<file path="src/rtl/led_pkg.sv">
// Shared constants and types for the LED line PWM generator.
package led_pkg;

   localparam int unsigned N_CH   = 16;
   localparam int unsigned GRAY_W = 16;
   localparam int unsigned WCNT_W = $clog2(N_CH);
   localparam int unsigned HALF_W = GRAY_W / 2;

   localparam logic [GRAY_W-1:0] TC16 = 16'hFFFF;
   localparam logic [HALF_W-1:0] TC8  = 8'hFF;

   typedef enum logic [1:0] {IDLE, RUN, DONE} state_e;

endpackage

</file>
<file path="src/rtl/led_pwm_cmp.sv">
// One channel's gray-depth select and PWM compare; result is registered by the top.
module led_pwm_cmp
   import led_pkg::*;
(
   input  logic              mode,
   input  logic [GRAY_W-1:0] cnt,
   input  logic [GRAY_W-1:0] gray,
   output logic              lit
);

   logic [GRAY_W-1:0] g_sel;
   logic [GRAY_W-1:0] c_sel;

   // 8-bit mode: upper gray byte against the low counter byte, both zero-extended
   assign g_sel = mode ? {{HALF_W{1'b0}}, gray[GRAY_W-1 -: HALF_W]} : gray;
   assign c_sel = mode ? {{HALF_W{1'b0}}, cnt[HALF_W-1:0]} : cnt;
   assign lit   = c_sel < g_sel;

endmodule

</file>
<file path="src/rtl/led_pwm_gen.sv">
// Double-buffered scan-line store plus per-channel PWM, one period per Vsync-high window.
module led_pwm_gen
   import led_pkg::*;
(
   input  logic              GCK,
   input  logic              rst,
   input  logic              Vsync,
   input  logic              mode,
   input  logic              pix_valid,
   input  logic [GRAY_W-1:0] pix_data,
   output logic              ready,
   output logic [N_CH-1:0]   OUT,
   output logic              line_done,
   output logic              underrun,
   output logic              overflow
);

   logic              vs_q;
   logic [WCNT_W-1:0] wcnt_q;
   logic              shadow_full_q;
   logic [GRAY_W-1:0] shadow_q [N_CH];
   logic [GRAY_W-1:0] active_q [N_CH];
   state_e            state_q;
   logic [GRAY_W-1:0] cnt_q;
   logic [N_CH-1:0]   out_q;
   logic [N_CH-1:0]   lit;
   logic              line_done_q;
   logic              underrun_q;
   logic              overflow_q;
   logic              rise;
   logic              tc;

   assign rise      = Vsync & ~vs_q;
   assign tc        = mode ? (cnt_q[HALF_W-1:0] == TC8) : (cnt_q == TC16);
   assign ready     = ~shadow_full_q;
   assign OUT       = out_q;
   assign line_done = line_done_q;
   assign underrun  = underrun_q;
   assign overflow  = overflow_q;

   for (genvar k = 0; k < N_CH; k++) begin : g_ch
      led_pwm_cmp u_cmp (
         .mode (mode),
         .cnt  (cnt_q),
         .gray (active_q[k]),
         .lit  (lit[k])
      );
   end

   // Bank management runs independently of the PWM FSM.
   always_ff @(posedge GCK) begin
      if (rst) begin
         vs_q          <= 1'b0;
         wcnt_q        <= '0;
         shadow_full_q <= 1'b0;
         underrun_q    <= 1'b0;
         overflow_q    <= 1'b0;
         for (int i = 0; i < N_CH; i++) begin
            shadow_q[i] <= '0;
            active_q[i] <= '0;
         end
      end else begin
         vs_q <= Vsync;
         if (rise) begin
            shadow_full_q <= 1'b0;
            if (!shadow_full_q) underrun_q <= 1'b1;
            for (int i = 0; i < N_CH; i++) begin
               active_q[i] <= shadow_full_q ? shadow_q[i] : '0;
            end
            // a coincident word opens the next line instead of being dropped
            if (pix_valid) begin
               shadow_q[0] <= pix_data;
               wcnt_q      <= WCNT_W'(1);
            end else begin
               wcnt_q <= '0;
            end
         end else if (pix_valid) begin
            if (shadow_full_q) begin
               overflow_q <= 1'b1;
            end else begin
               shadow_q[wcnt_q] <= pix_data;
               if (wcnt_q == WCNT_W'(N_CH - 1)) begin
                  wcnt_q        <= '0;
                  shadow_full_q <= 1'b1;
               end else begin
                  wcnt_q <= wcnt_q + 1'b1;
               end
            end
         end
      end
   end

   always_ff @(posedge GCK) begin
      if (rst) begin
         state_q     <= IDLE;
         cnt_q       <= '0;
         out_q       <= '0;
         line_done_q <= 1'b0;
      end else begin
         line_done_q <= 1'b0;
         if (rise) begin
            state_q <= RUN;
            cnt_q   <= '0;
            out_q   <= '0;
         end else begin
            case (state_q)
               RUN: begin
                  if (Vsync) begin
                     out_q <= lit;
                     cnt_q <= mode ? {cnt_q[GRAY_W-1:HALF_W], cnt_q[HALF_W-1:0] + 1'b1}
                                   : cnt_q + 1'b1;
                     if (tc) begin
                        state_q     <= DONE;
                        line_done_q <= 1'b1;
                     end
                  end else begin
                     out_q   <= '0;
                     state_q <= IDLE;
                  end
               end
               DONE: begin
                  out_q <= '0;
                  if (!Vsync) state_q <= IDLE;
               end
               default: begin
                  out_q   <= '0;
                  state_q <= IDLE;
               end
            endcase
         end
      end
   end

endmodule

</file>
<file path="config.mk">
export PLATFORM = asap7
export DESIGN_NAME = led_pwm_gen
export DESIGN_NICKNAME = d
export VERILOG_FILES = /design/src/rtl/led_pkg.sv /design/src/rtl/led_pwm_cmp.sv /design/src/rtl/led_pwm_gen.sv
export SDC_FILE = /design/constraint.sdc
export NUM_CORES = 1
export LEC_CHECK = 0
export BUFFER_PORTS_ARGS = -buffer_cell BUFx2_ASAP7_75t_R
export CAP_MARGIN = 20
export CORE_AREA = 1.2 1.2 34 34.2
export CORNER = TC
export CTS_BUF_LIST = BUFx8_ASAP7_75t_R
export CTS_CLUSTER_SIZE = 16
export DETAILED_ROUTE_END_ITERATION = 10
export DIE_AREA = 0 0 35.2 35.4
export PLACE_DENSITY = 0.65
export SLEW_MARGIN = 20
export SYNTH_ARGS = -nofsm -noshare
export SYNTH_HDL_FRONTEND = slang
export SYNTH_HIERARCHICAL = 1
export SYNTH_MINIMUM_KEEP_SIZE = 0
export SYNTH_SLANG_ARGS = --single-unit
</file>
<file path="constraint.sdc">
# times in ps, capacitances in fF
create_clock -name GCK -period 570 [get_ports GCK]
set_input_delay 0 -clock GCK [delete_from_list [all_inputs] [get_ports GCK]]
set_output_delay 0 -clock GCK [all_outputs]
set_load 2 [all_outputs]
</file>
==> results by group, run 1 <==
Routing
  • DR vias: 28861
  • Initial drt markers: 542
  • M4 routed WL: 831 µm
  • M2 Wirelength: around 3.9 mm
  • Post-route DRC: 0
  • DR pass1 iterations: 6
  • Uppermost layer routed: M5
  • Avg WL per Cell: 2.772 µm
  • Routed Antenna Nets: 0
  • Post-DR vias/cell: 8.132
  • M3 wire length: 4.919 mm
  • Total Wirelength: 9.838 mm

Clock tree
  • CTS Hold Buffers Added: 62
  • Total CTS buffers: 70
  • Setup Buffers After CTS: 0
  • Worst-Skew Late Latency: between 90 and 100 ps
  • TritonCTS clock tree: done
  • Max clock buf depth: 3
  • Clk root buf: BUFx8
  • Post-CTS sizing: 0
  • CTS clk-pin slew, worst paths: 14 ps
  • CTS H-tree depth: 3
  • Clock Sinks: 555

Power
  • LEAKAGE: 0.4609 µW
  • Pwr per Cell Area: 5000 nW/µm²
  • VDD IR max: 2.862 mV

Floorplanning
  • # IOs: 41
  • Initial Utilization: 39.97%
  • Die Height: roughly 35 µm
  • Core ar.: 1069 µm²
  • Std cell rows: roughly 120
  • Die ar.: 1246 µm²
  • Die width: 35.20 µm

Placed design
  • Port-buffer cells: 40
  • Gp weighted congestion: 0.5522
  • Dpl hpwl: 5.764 mm

Finish
  • Final Core Density: between 40% and 50%
  • Share of cells above drive strength 1: 29.79%
  • Nets: 3215
  • Fillers: 5079
  • # diodes: 0
  • Area grow syn2layout: 6.009%

Synth
  • Mapped Cells: 3151
  • Ys async rst share: 0%
  • Post-synth top area cell: DFFHQNx1
  • Synth area leaders: DFFHQNx1, OAI22x1, XNOR2x2
  • Syn_nets: 3172
  • Synth warn: 48
  • Synth top area share: 37.88%
  • Post-synthesis cell type count: 37
  • Mean post-synth cell area: about 0.14 µm²
  • Synthesized area: 427.3 µm²
  • Synthesis-stage register bit count: 555
  • Primary FF master, synth: DFFHQNx1
  • Seq/Total Area, Yosys: 37.88%

Worst setup path
  • WP data required: between 600 and 700 ps
  • Worst Path Arrival: 494 ps
  • Slowest library cell on the worst path: BUFx3
  • CP peak stage delay: around 110 ps
  • Critical-path cell list: AO21x2 -> BUFx10 -> BUFx3 -> OAI22x1
  • Worst reg-to-reg path cell count: 4
  • R2R Setup Slk: between 100 and 150 ps
  • CP Capture Type: flip-flop
  • Worst Path Buf+Inv: 2
  • R2R Path End: active_q[0][24]
  • Worst Path Max Fanout: 85
  • WS Path Type: reg2reg
  • CP startpoint kind: flip-flop
  • Worst reg2reg startpoint: vs_q
  • Cell family with most CP delay: buffers and inverters

Global routing
  • Largest net degree at the start of global routing: between 80 and 90
  • Grt ovf: 0
  • Vias in the first global route: 25229
  • Total GRT Usage: slightly above 9%
  • First-pass GRT wire length: 14.50 mm

Timing
  • Rel. slew slack: roughly 15%
  • Final Cycle Share: 74.80%
  • TNS Setup: 0 ps
  • Unrepaired setup endpoints after global routing: false
  • Final slew viol count: 0
  • Final setup violation count: 0
  • Worst-margin pin slew: 273.5 ps
  • Clk_skew: 6.591 ps
  • Worst hold slack: -0.05324 ps
  • Fmax: 2346 MHz
  • Period minus WS final: around 430 ps
  • Hold Fails Final Rpt: 1

Status
  • Failing checks: hold timing
  • Status: finished, violations left

Run
  • Maxcap violations: 0

Min path
  • Hold path depth: 4
  • Worst Hold Class: in2reg
  • Worst hold endpoint: shadow_q[0][0]
  • Hold Crit Start: pix_data[0]
## metal layers
layer  global-route usage, %  vias to the layer above
M3                     19.49                     1440
M7                         0                        -
M2                     22.13                    16343
M5                     1.736                        0
M1                         -                    10891
M4                     1.285                      187
M6                         0                        0
## final cells by class
cell class | count | area, µm² | share of cell area (%)
Tap cell | 303 | 8.835 | 1.951
Sequential cell | 555 | 161.8 | 35.73
Clock inverter | 34 | 1.764 | 0.3895
Inverter | 543 | 24.14 | 5.331
Timing Repair Buffer | 170 | 16.26 | 3.589
Clock buffer | 90 | 15.75 | 3.476
Multi-Input combinational cell | 1854 | 224.4 | 49.53
## sequential cells by signal, indices dropped and copies added (netlist names)
signal / count
OUT: 16
active_q: 256
cnt_q: 16
line_done: 1
overflow: 1
shadow_full_q: 1
shadow_q: 256
state_q: 2
underrun: 1
vs_q: 1
wcnt_q: 4
## cells in the final DEF (no fill, tap or decap), types with 17 or more instances in the layout
cell type	Yosys	layout
AOI211x1	34	34
BUFx8	0	91
XNOR2x1	32	32
BUFx6f	25	20
AO31x2	18	18
AND3x1	98	98
AOI21x1	52	52
OA211x2	35	35
AND4x1	17	17
OAI22x1	336	336
DFFHQNx1	555	555
AO22x1	33	33
OR4x1	44	44
OA21x2	210	210
BUFx3	34	38
INVx2	16	35
BUFx2	137	101
AND2x2	87	87
AO21x1	183	182
OR2x2	42	42
NAND2x1	80	80
XNOR2x2	145	145
OAI21x1	134	134
INVx1	527	537
MAJx2	96	96
NOR2x1	53	53
## logic make-up (layout without fill, tap and decap cells)
group,Yosys count,in the layout,synth area share [%]
flops,555,555,37.88
xor+xnor,177,177,6.753
compound gates,1099,1099,32.27
fa+ha+maj,96,96,2.948
simple gates,482,482,10.53
buf+inv,742,837,9.616
## synth_stat cells, drive strengths merged, types with 13 or more instances
master,number
AOI211,34
AOI21,52
AO211,16
AND5,16
OA211,35
MAJ,96
OR3,13
AOI221,16
OA21,210
AO22,33
XNOR2,177
OR5,13
OAI21,134
OR2,42
BUF,199
OAI22,336
OR4,44
AND3,98
AO32,16
AO31,18
DFFHQN,555
NOR2,53
AO21,183
NAND2,80
AND2,103
AND4,18
INV,543
AO221,16
## worst max-delay path by stage
stage                      endpoint  cells past startpoint  startpoint  slack [ps]
floorplan                   OUT[10]                      7    cnt_q[8]         155
global placement    active_q[1][25]                      5         rst         167
detailed placement  active_q[1][73]                      5         rst         167
CTS                 active_q[1][65]                      4        vs_q         166
global route        active_q[1][16]                      4        vs_q         138
finish              active_q[0][24]                      4        vs_q         144
## where the power goes
| group | switching, µW | internal [µW] | total, µW |
|---|---|---|---|
| Clock | 425 | 545 | 970 |
| Sequential | 5.36 | 1170 | 1170 |
| Combinational | 93.3 | 29.7 | 123 |
| Total | 524 | 1740 | 2260 |
## tightest hold or removal path: stages
cell     delay [ps]
BUFx2            15
BUFx2            51
INVx1            24
OAI21x1          11
## through the flow
stage / total power (µW) / std cells / area [µm²] / hold slack (ps) / setup WS (ps)
2_1_floorplan: 1300 / 3151 / 427.3 / 4.474 / 154.8
3_3_place_gp: 1323 / 3349 / 428.1 / 48.53 / 166.6
3_5_place_dp: 1323 / 3352 / 428.5 / 48.20 / 166.8
4_1_cts: 2273 / 3538 / 450.5 / 0.07983 / 165.7
5_1_grt: 2313 / 3549 / 452.9 / 1.857 / 138.1
6_report: 2265 / 3549 / 452.9 / -0.05324 / 143.7
Power figures use the tool's default switching activity.
==> inputs of run 2 (changes only) <==
Settings changed: PLACE_DENSITY 0.65 to 0.67.
Clock period 570 ps to 350 ps, I/O delays scaled along.
==> run 2 against run 1 <==
The run now ends clean. Non-clock buffer count is 36 higher. Clock power up 57%. Die area stayed put. Count of clock-buffer cells in the layout is 3 lower. Largest power group unchanged.
==> results by group, run 2 (synthesis results as in run 1) <==
Global routing
  • Largest net degree at the start of global routing: 88
  • Total GRT Usage: 9.281%
  • First-pass GRT wire length: 14.56 mm
  • Vias in the first global route: 25359
  • Grt ovf: 0

Timing
  • Final slew viol count: 0
  • Worst-margin pin slew: approximately 290 ps
  • Period minus WS final: 342.5 ps
  • Hold Fails Final Rpt: 0
  • Rel. slew slack: 10.57%
  • Unrepaired setup endpoints after global routing: false
  • Final setup violation count: 0
  • TNS Setup: 0 ps
  • Fmax: between 2000 and 3000 MHz
  • Clk_skew: 5.401 ps
  • Final Cycle Share: 97.85%

Finish
  • Storage cell area: 161.8 µm²
  • Share of cells above drive strength 1: 30.35%
  • Final Core Density: a little over two fifths
  • Most frequent cells in the layout: DFFHQNx1, INVx1, OAI22x1, OA21x2, AO21x1
  • Nets: roughly 3200
  • Multi-input gate area: 224.4 µm²
  • # diodes: 0
  • Commonest non-fill, non-tap cell in the layout: DFFHQNx1
  • Largest registers: active_q: 256 flops, shadow_q: 256 flops
  • Area grow syn2layout: 6.644%
  • Fillers: 5047

Status
  • Status: complete, no violations

Worst setup path
  • CP startpoint kind: flip-flop
  • WP data required: 418 ps
  • Critical path depth: 4
  • Worst Path Buf+Inv: 2
  • Worst reg-to-reg path cell count: 4
  • WS Path Type: reg2reg
  • CP Capture Type: flip-flop
  • Cell family with most CP delay: compound AO/OA/AOI/OAI gates
  • Critical-path cell list: AO21x2 -> BUFx3 -> BUFx10 -> OAI22x1
  • Worst Path Arrival: 411 ps
  • Slowest library cell on the worst path: DFFHQNx1
  • CP peak stage delay: 66 ps
  • Worst Path Max Fanout: 63

Clock tree
  • Post-CTS sizing: 0
  • Worst-Skew Late Latency: approximately 90 ps
  • Total CTS buffers: 67
  • Max clock buf depth: 3
  • CTS H-tree depth: 3
  • TritonCTS clock tree: done
  • CTS clk-pin slew, worst paths: 15 ps
  • Clk root buf: BUFx8
  • Clock Sinks: 555

Routing
  • Post-DR vias/cell: 8.127
  • DR vias: 29030
  • DR pass1 iterations: 4
  • Initial drt markers: between 400 and 500
  • Total Wirelength: about 9.9 mm
  • Avg WL per Cell: 2.765 µm
  • Post-route DRC: 0
  • Routed Antenna Nets: 0

Floorplanning
  • Die ar.: between 1000 and 1500 µm²
  • Std cell rows: roughly 120
  • Core ar.: 1069 µm²
  • # IOs: 41
  • Die width: 35.20 µm
  • Initial Utilization: between 30% and 40%
  • Die Height: 35.40 µm

Power
  • LEAKAGE: ~0.47 µW
  • VDD IR max: 5.752 mV
  • Pwr per Cell Area: 7970 nW/µm²

Placed design
  • Port-buffer cells: 40
  • Dpl hpwl: 5.951 mm
  • Gp weighted congestion: 0.5687

Min path
  • Worst Hold Class: in2reg
  • Hold path depth: 3

Run
  • Maxcap violations: 0
[run 2: cell types whose count changed in the layout (fill, tap and decap cells not counted), moves of 2 or more]
cell	change
BUFx10	+5
BUFx12f	-3
BUFx3	+21
BUFx6f	+15
BUFx8	-3
INVx1	-2
INVx2	-4
INVx3	-3
[run 2: path summary, 6_finish.rpt]
check | endpoint | slack, ps | startpoint
max | active_q[1][55] | 8 | vs_q
min | shadow_q[4][6] | 3 | pix_data[6]
max reg2reg | active_q[1][55] | 8 | vs_q
min reg2reg | active_q[0][13] | 47 | shadow_q[0][13]
[run 2: final cells by class]
cell class	count	area share (%)
multi-input cells	1854	49.24
flip-flops and latches	555	35.52
inverters	543	5.302
repair buffers	206	4.416
clock buffers	87	3.341
well taps	303	1.939
clock inverters	24	0.2464
[run 2: timing repair]
item	in CTS	in global routing
endpoints found under the setup margin	0	0
hold endpoints to repair	278	0
setup buffers	0	0
hold buffers	62	0
[run 2: worst reg2reg max path, stage delays in order (launching register included)]
cell and delay (ps):
DFFHQNx1 66, AO21x2 47, BUFx3 38, BUFx10 42
OAI22x1 128
[run 2: layer usage]
| layer | vias up | routed length, µm | track usage (%) |
|---|---|---|---|
| M1 | 10952 | - | - |
| M5 | 2 | 191 | 1.635 |
| M7 | - | 0 | 0 |
| M4 | 173 | 931 | 1.604 |
| M6 | 0 | 0 | 0 |
| M3 | 1426 | 4937 | 19.51 |
| M2 | 16477 | 3814 | 22.16 |
[run 2: stage by stage]
stage	std cells	hold slack (ps)	area (µm²)	power, µW	setup slack [ps]
floorplan	3151	4.474	427.4	2117	1.664
global placement	3397	36.69	434.1	2156	29.65
detailed placement	3397	36.95	434.1	2156	26.20
global route	3572	0.7122	455.7	3710	16.37
CTS	3570	0.1553	455.0	3639	27.40
finish	3572	3.133	455.7	3631	7.510
[run 2: power by group]
part / internal [µW] / switching, µW / total [µW]
clock: 850 / 667 / 1520
sequential: 1900 / 8.68 / 1910
combinational: 53.4 / 153 / 207
==> inputs of run 3 (changes only) <==
Settings changed: REMOVE_ABC_BUFFERS from default to 1.
==> run 3 against run 2 <==
Count of clock-buffer cells in the layout down 7. Combinational power is 4% higher. Via count is 0.47% lower.
==> results by group, run 3 (synthesis results as in run 1) <==
Status
  • Status: complete, no violations

Floorplanning
  • Die Height: around 35 µm
  • Initial Utilization: 39.97%
  • Die width: between 30 and 40 µm
  • Std cell rows: 121
  • Die ar.: 1246 µm²
  • Core ar.: about 1100 µm²
  • # IOs: between 40 and 50

Worst setup path
  • Slowest library cell on the worst path: DFFHQNx1
  • WP data required: 426 ps
  • CP peak stage delay: about 67 ps
  • Critical-path cell list: INVx2 -> BUFx3 -> XNOR2x2 -> AO21x1 -> AO32x1 -> AO22x1 -> MAJx2 -> AOI221x1 -> AND3x1
  • Worst Path Buf+Inv: 2
  • R2R Setup Slk: 18 ps
  • Worst Path Arrival: 409 ps
  • Cell family with most CP delay: compound AO/OA/AOI/OAI gates
  • CP Capture Type: flip-flop
  • CP startpoint kind: flip-flop
  • Worst Path Max Fanout: 14
  • WS Path Type: reg2reg

Timing
  • Rel. slew slack: between 20% and 30%
  • Final setup violation count: 0
  • Final Cycle Share: about 95%
  • Hold Fails Final Rpt: 0
  • Clk_skew: about 6.4 ps
  • Unrepaired setup endpoints after global routing: false
  • Worst-margin pin slew: 235.4 ps
  • Period minus WS final: 332.3 ps
  • Final slew viol count: 0
  • Fmax: 3010 MHz

Global routing
  • Largest net degree at the start of global routing: 93
  • First-pass GRT wire length: 14.72 mm
  • Vias in the first global route: 25331
  • Total GRT Usage: 9.409%
  • Grt ovf: 0

Routing
  • Post-DR vias/cell: roughly 8.0
  • Routed Antenna Nets: 0
  • Total Wirelength: 9.950 mm
  • DR pass1 iterations: 6
  • Post-route DRC: 0
  • Initial drt markers: 495
  • Avg WL per Cell: ~2.8 µm
  • DR vias: 28895

Finish
  • Storage cell area: 161.8 µm²
  • Most frequent cells in the layout: DFFHQNx1, INVx1, OAI22x1, OA21x2, AO21x1
  • Final Core Density: 42.74%
  • Commonest non-fill, non-tap cell in the layout: DFFHQNx1
  • Share of cells above drive strength 1: a little under a third
  • Nets: about 3300
  • # diodes: 0
  • Fillers: 5077
  • Largest registers: active_q: 256 flops, shadow_q: 256 flops
  • Multi-input gate area: about 220 µm²
  • Area grow syn2layout: 6.941%

Clock tree
  • Clk root buf: BUFx8
  • CTS H-tree depth: 3
  • Post-CTS sizing: 0
  • Clock Sinks: 555
  • CTS clk-pin slew, worst paths: ~16 ps
  • Setup Buffers After CTS: 0
  • Worst-Skew Late Latency: 91 ps
  • CTS Hold Buffers Added: 76
  • TritonCTS clock tree: done
  • Total CTS buffers: 67
  • Max clock buf depth: 3

Placed design
  • Gp weighted congestion: 0.5680
  • Dpl hpwl: 6.126 mm
  • Port-buffer cells: 40

Power
  • Pwr per Cell Area: approximately 8000 nW/µm²
  • Power Total: 3588 µW
  • VDD IR max: roughly 3.1 mV
  • LEAKAGE: 0.4685 µW

Min path
  • Worst Hold Class: in2reg

Run
  • Maxcap violations: 0
run 3: cell type report:
cell class,count,area share (%)
Timing Repair Buffer,230,4.857
Inverter,543,5.281
Tap cell,303,1.934
Clock buffer,80,3.063
Clock inverter,31,0.3446
Multi-Input combinational cell,1854,49.10
Sequential cell,555,35.42
run 3: power by group:
| part | total [µW] | switching [µW] | internal [µW] |
|---|---|---|---|
| Clock | 1470 | 676 | 790 |
| Sequential | 1910 | 8.65 | 1900 |
| Combinational | 215 | 155 | 59.6 |
run 3: worst paths after layout:
| path | from | to | cells after the start |
|---|---|---|---|
| min reg2reg | shadow_q[0][9] | active_q[0][9] | 1 |
| max reg2reg | cnt_q[10] | OUT[0] | 9 |
| min | rst | shadow_q[13][13] | 5 |
| max | cnt_q[10] | OUT[0] | 9 |
run 3: metal layers:
metal	GRT usage [%]	vias to the layer above	wire (µm)
M5	1.530	0	177
M1	-	10995	-
M4	1.709	144	927
M7	0	-	0
M3	19.41	1374	4912
M2	22.94	16382	3932
M6	0	0	0
run 3: through the flow:
step	TNS (ps)	hold slack (ps)	cells	setup slack (ps)	instance area [µm²]
6_report	0	6.282	3596	17.73	456.9
5_1_grt	0	2.682	3596	9.908	456.9
3_5_place_dp	0	37.88	3405	19.52	434.3
4_1_cts	0	0.5979	3592	19.45	455.4
2_1_floorplan	-567589	-5.291	2952	-1458	410.2
3_3_place_gp	0	37.41	3405	23.64	434.3
run 3: worst min-delay path, cell delays in order:
cell,delay (ps)
BUFx2,14
BUFx8,25
BUFx6f,35
OAI22x1,16
OA21x2,16
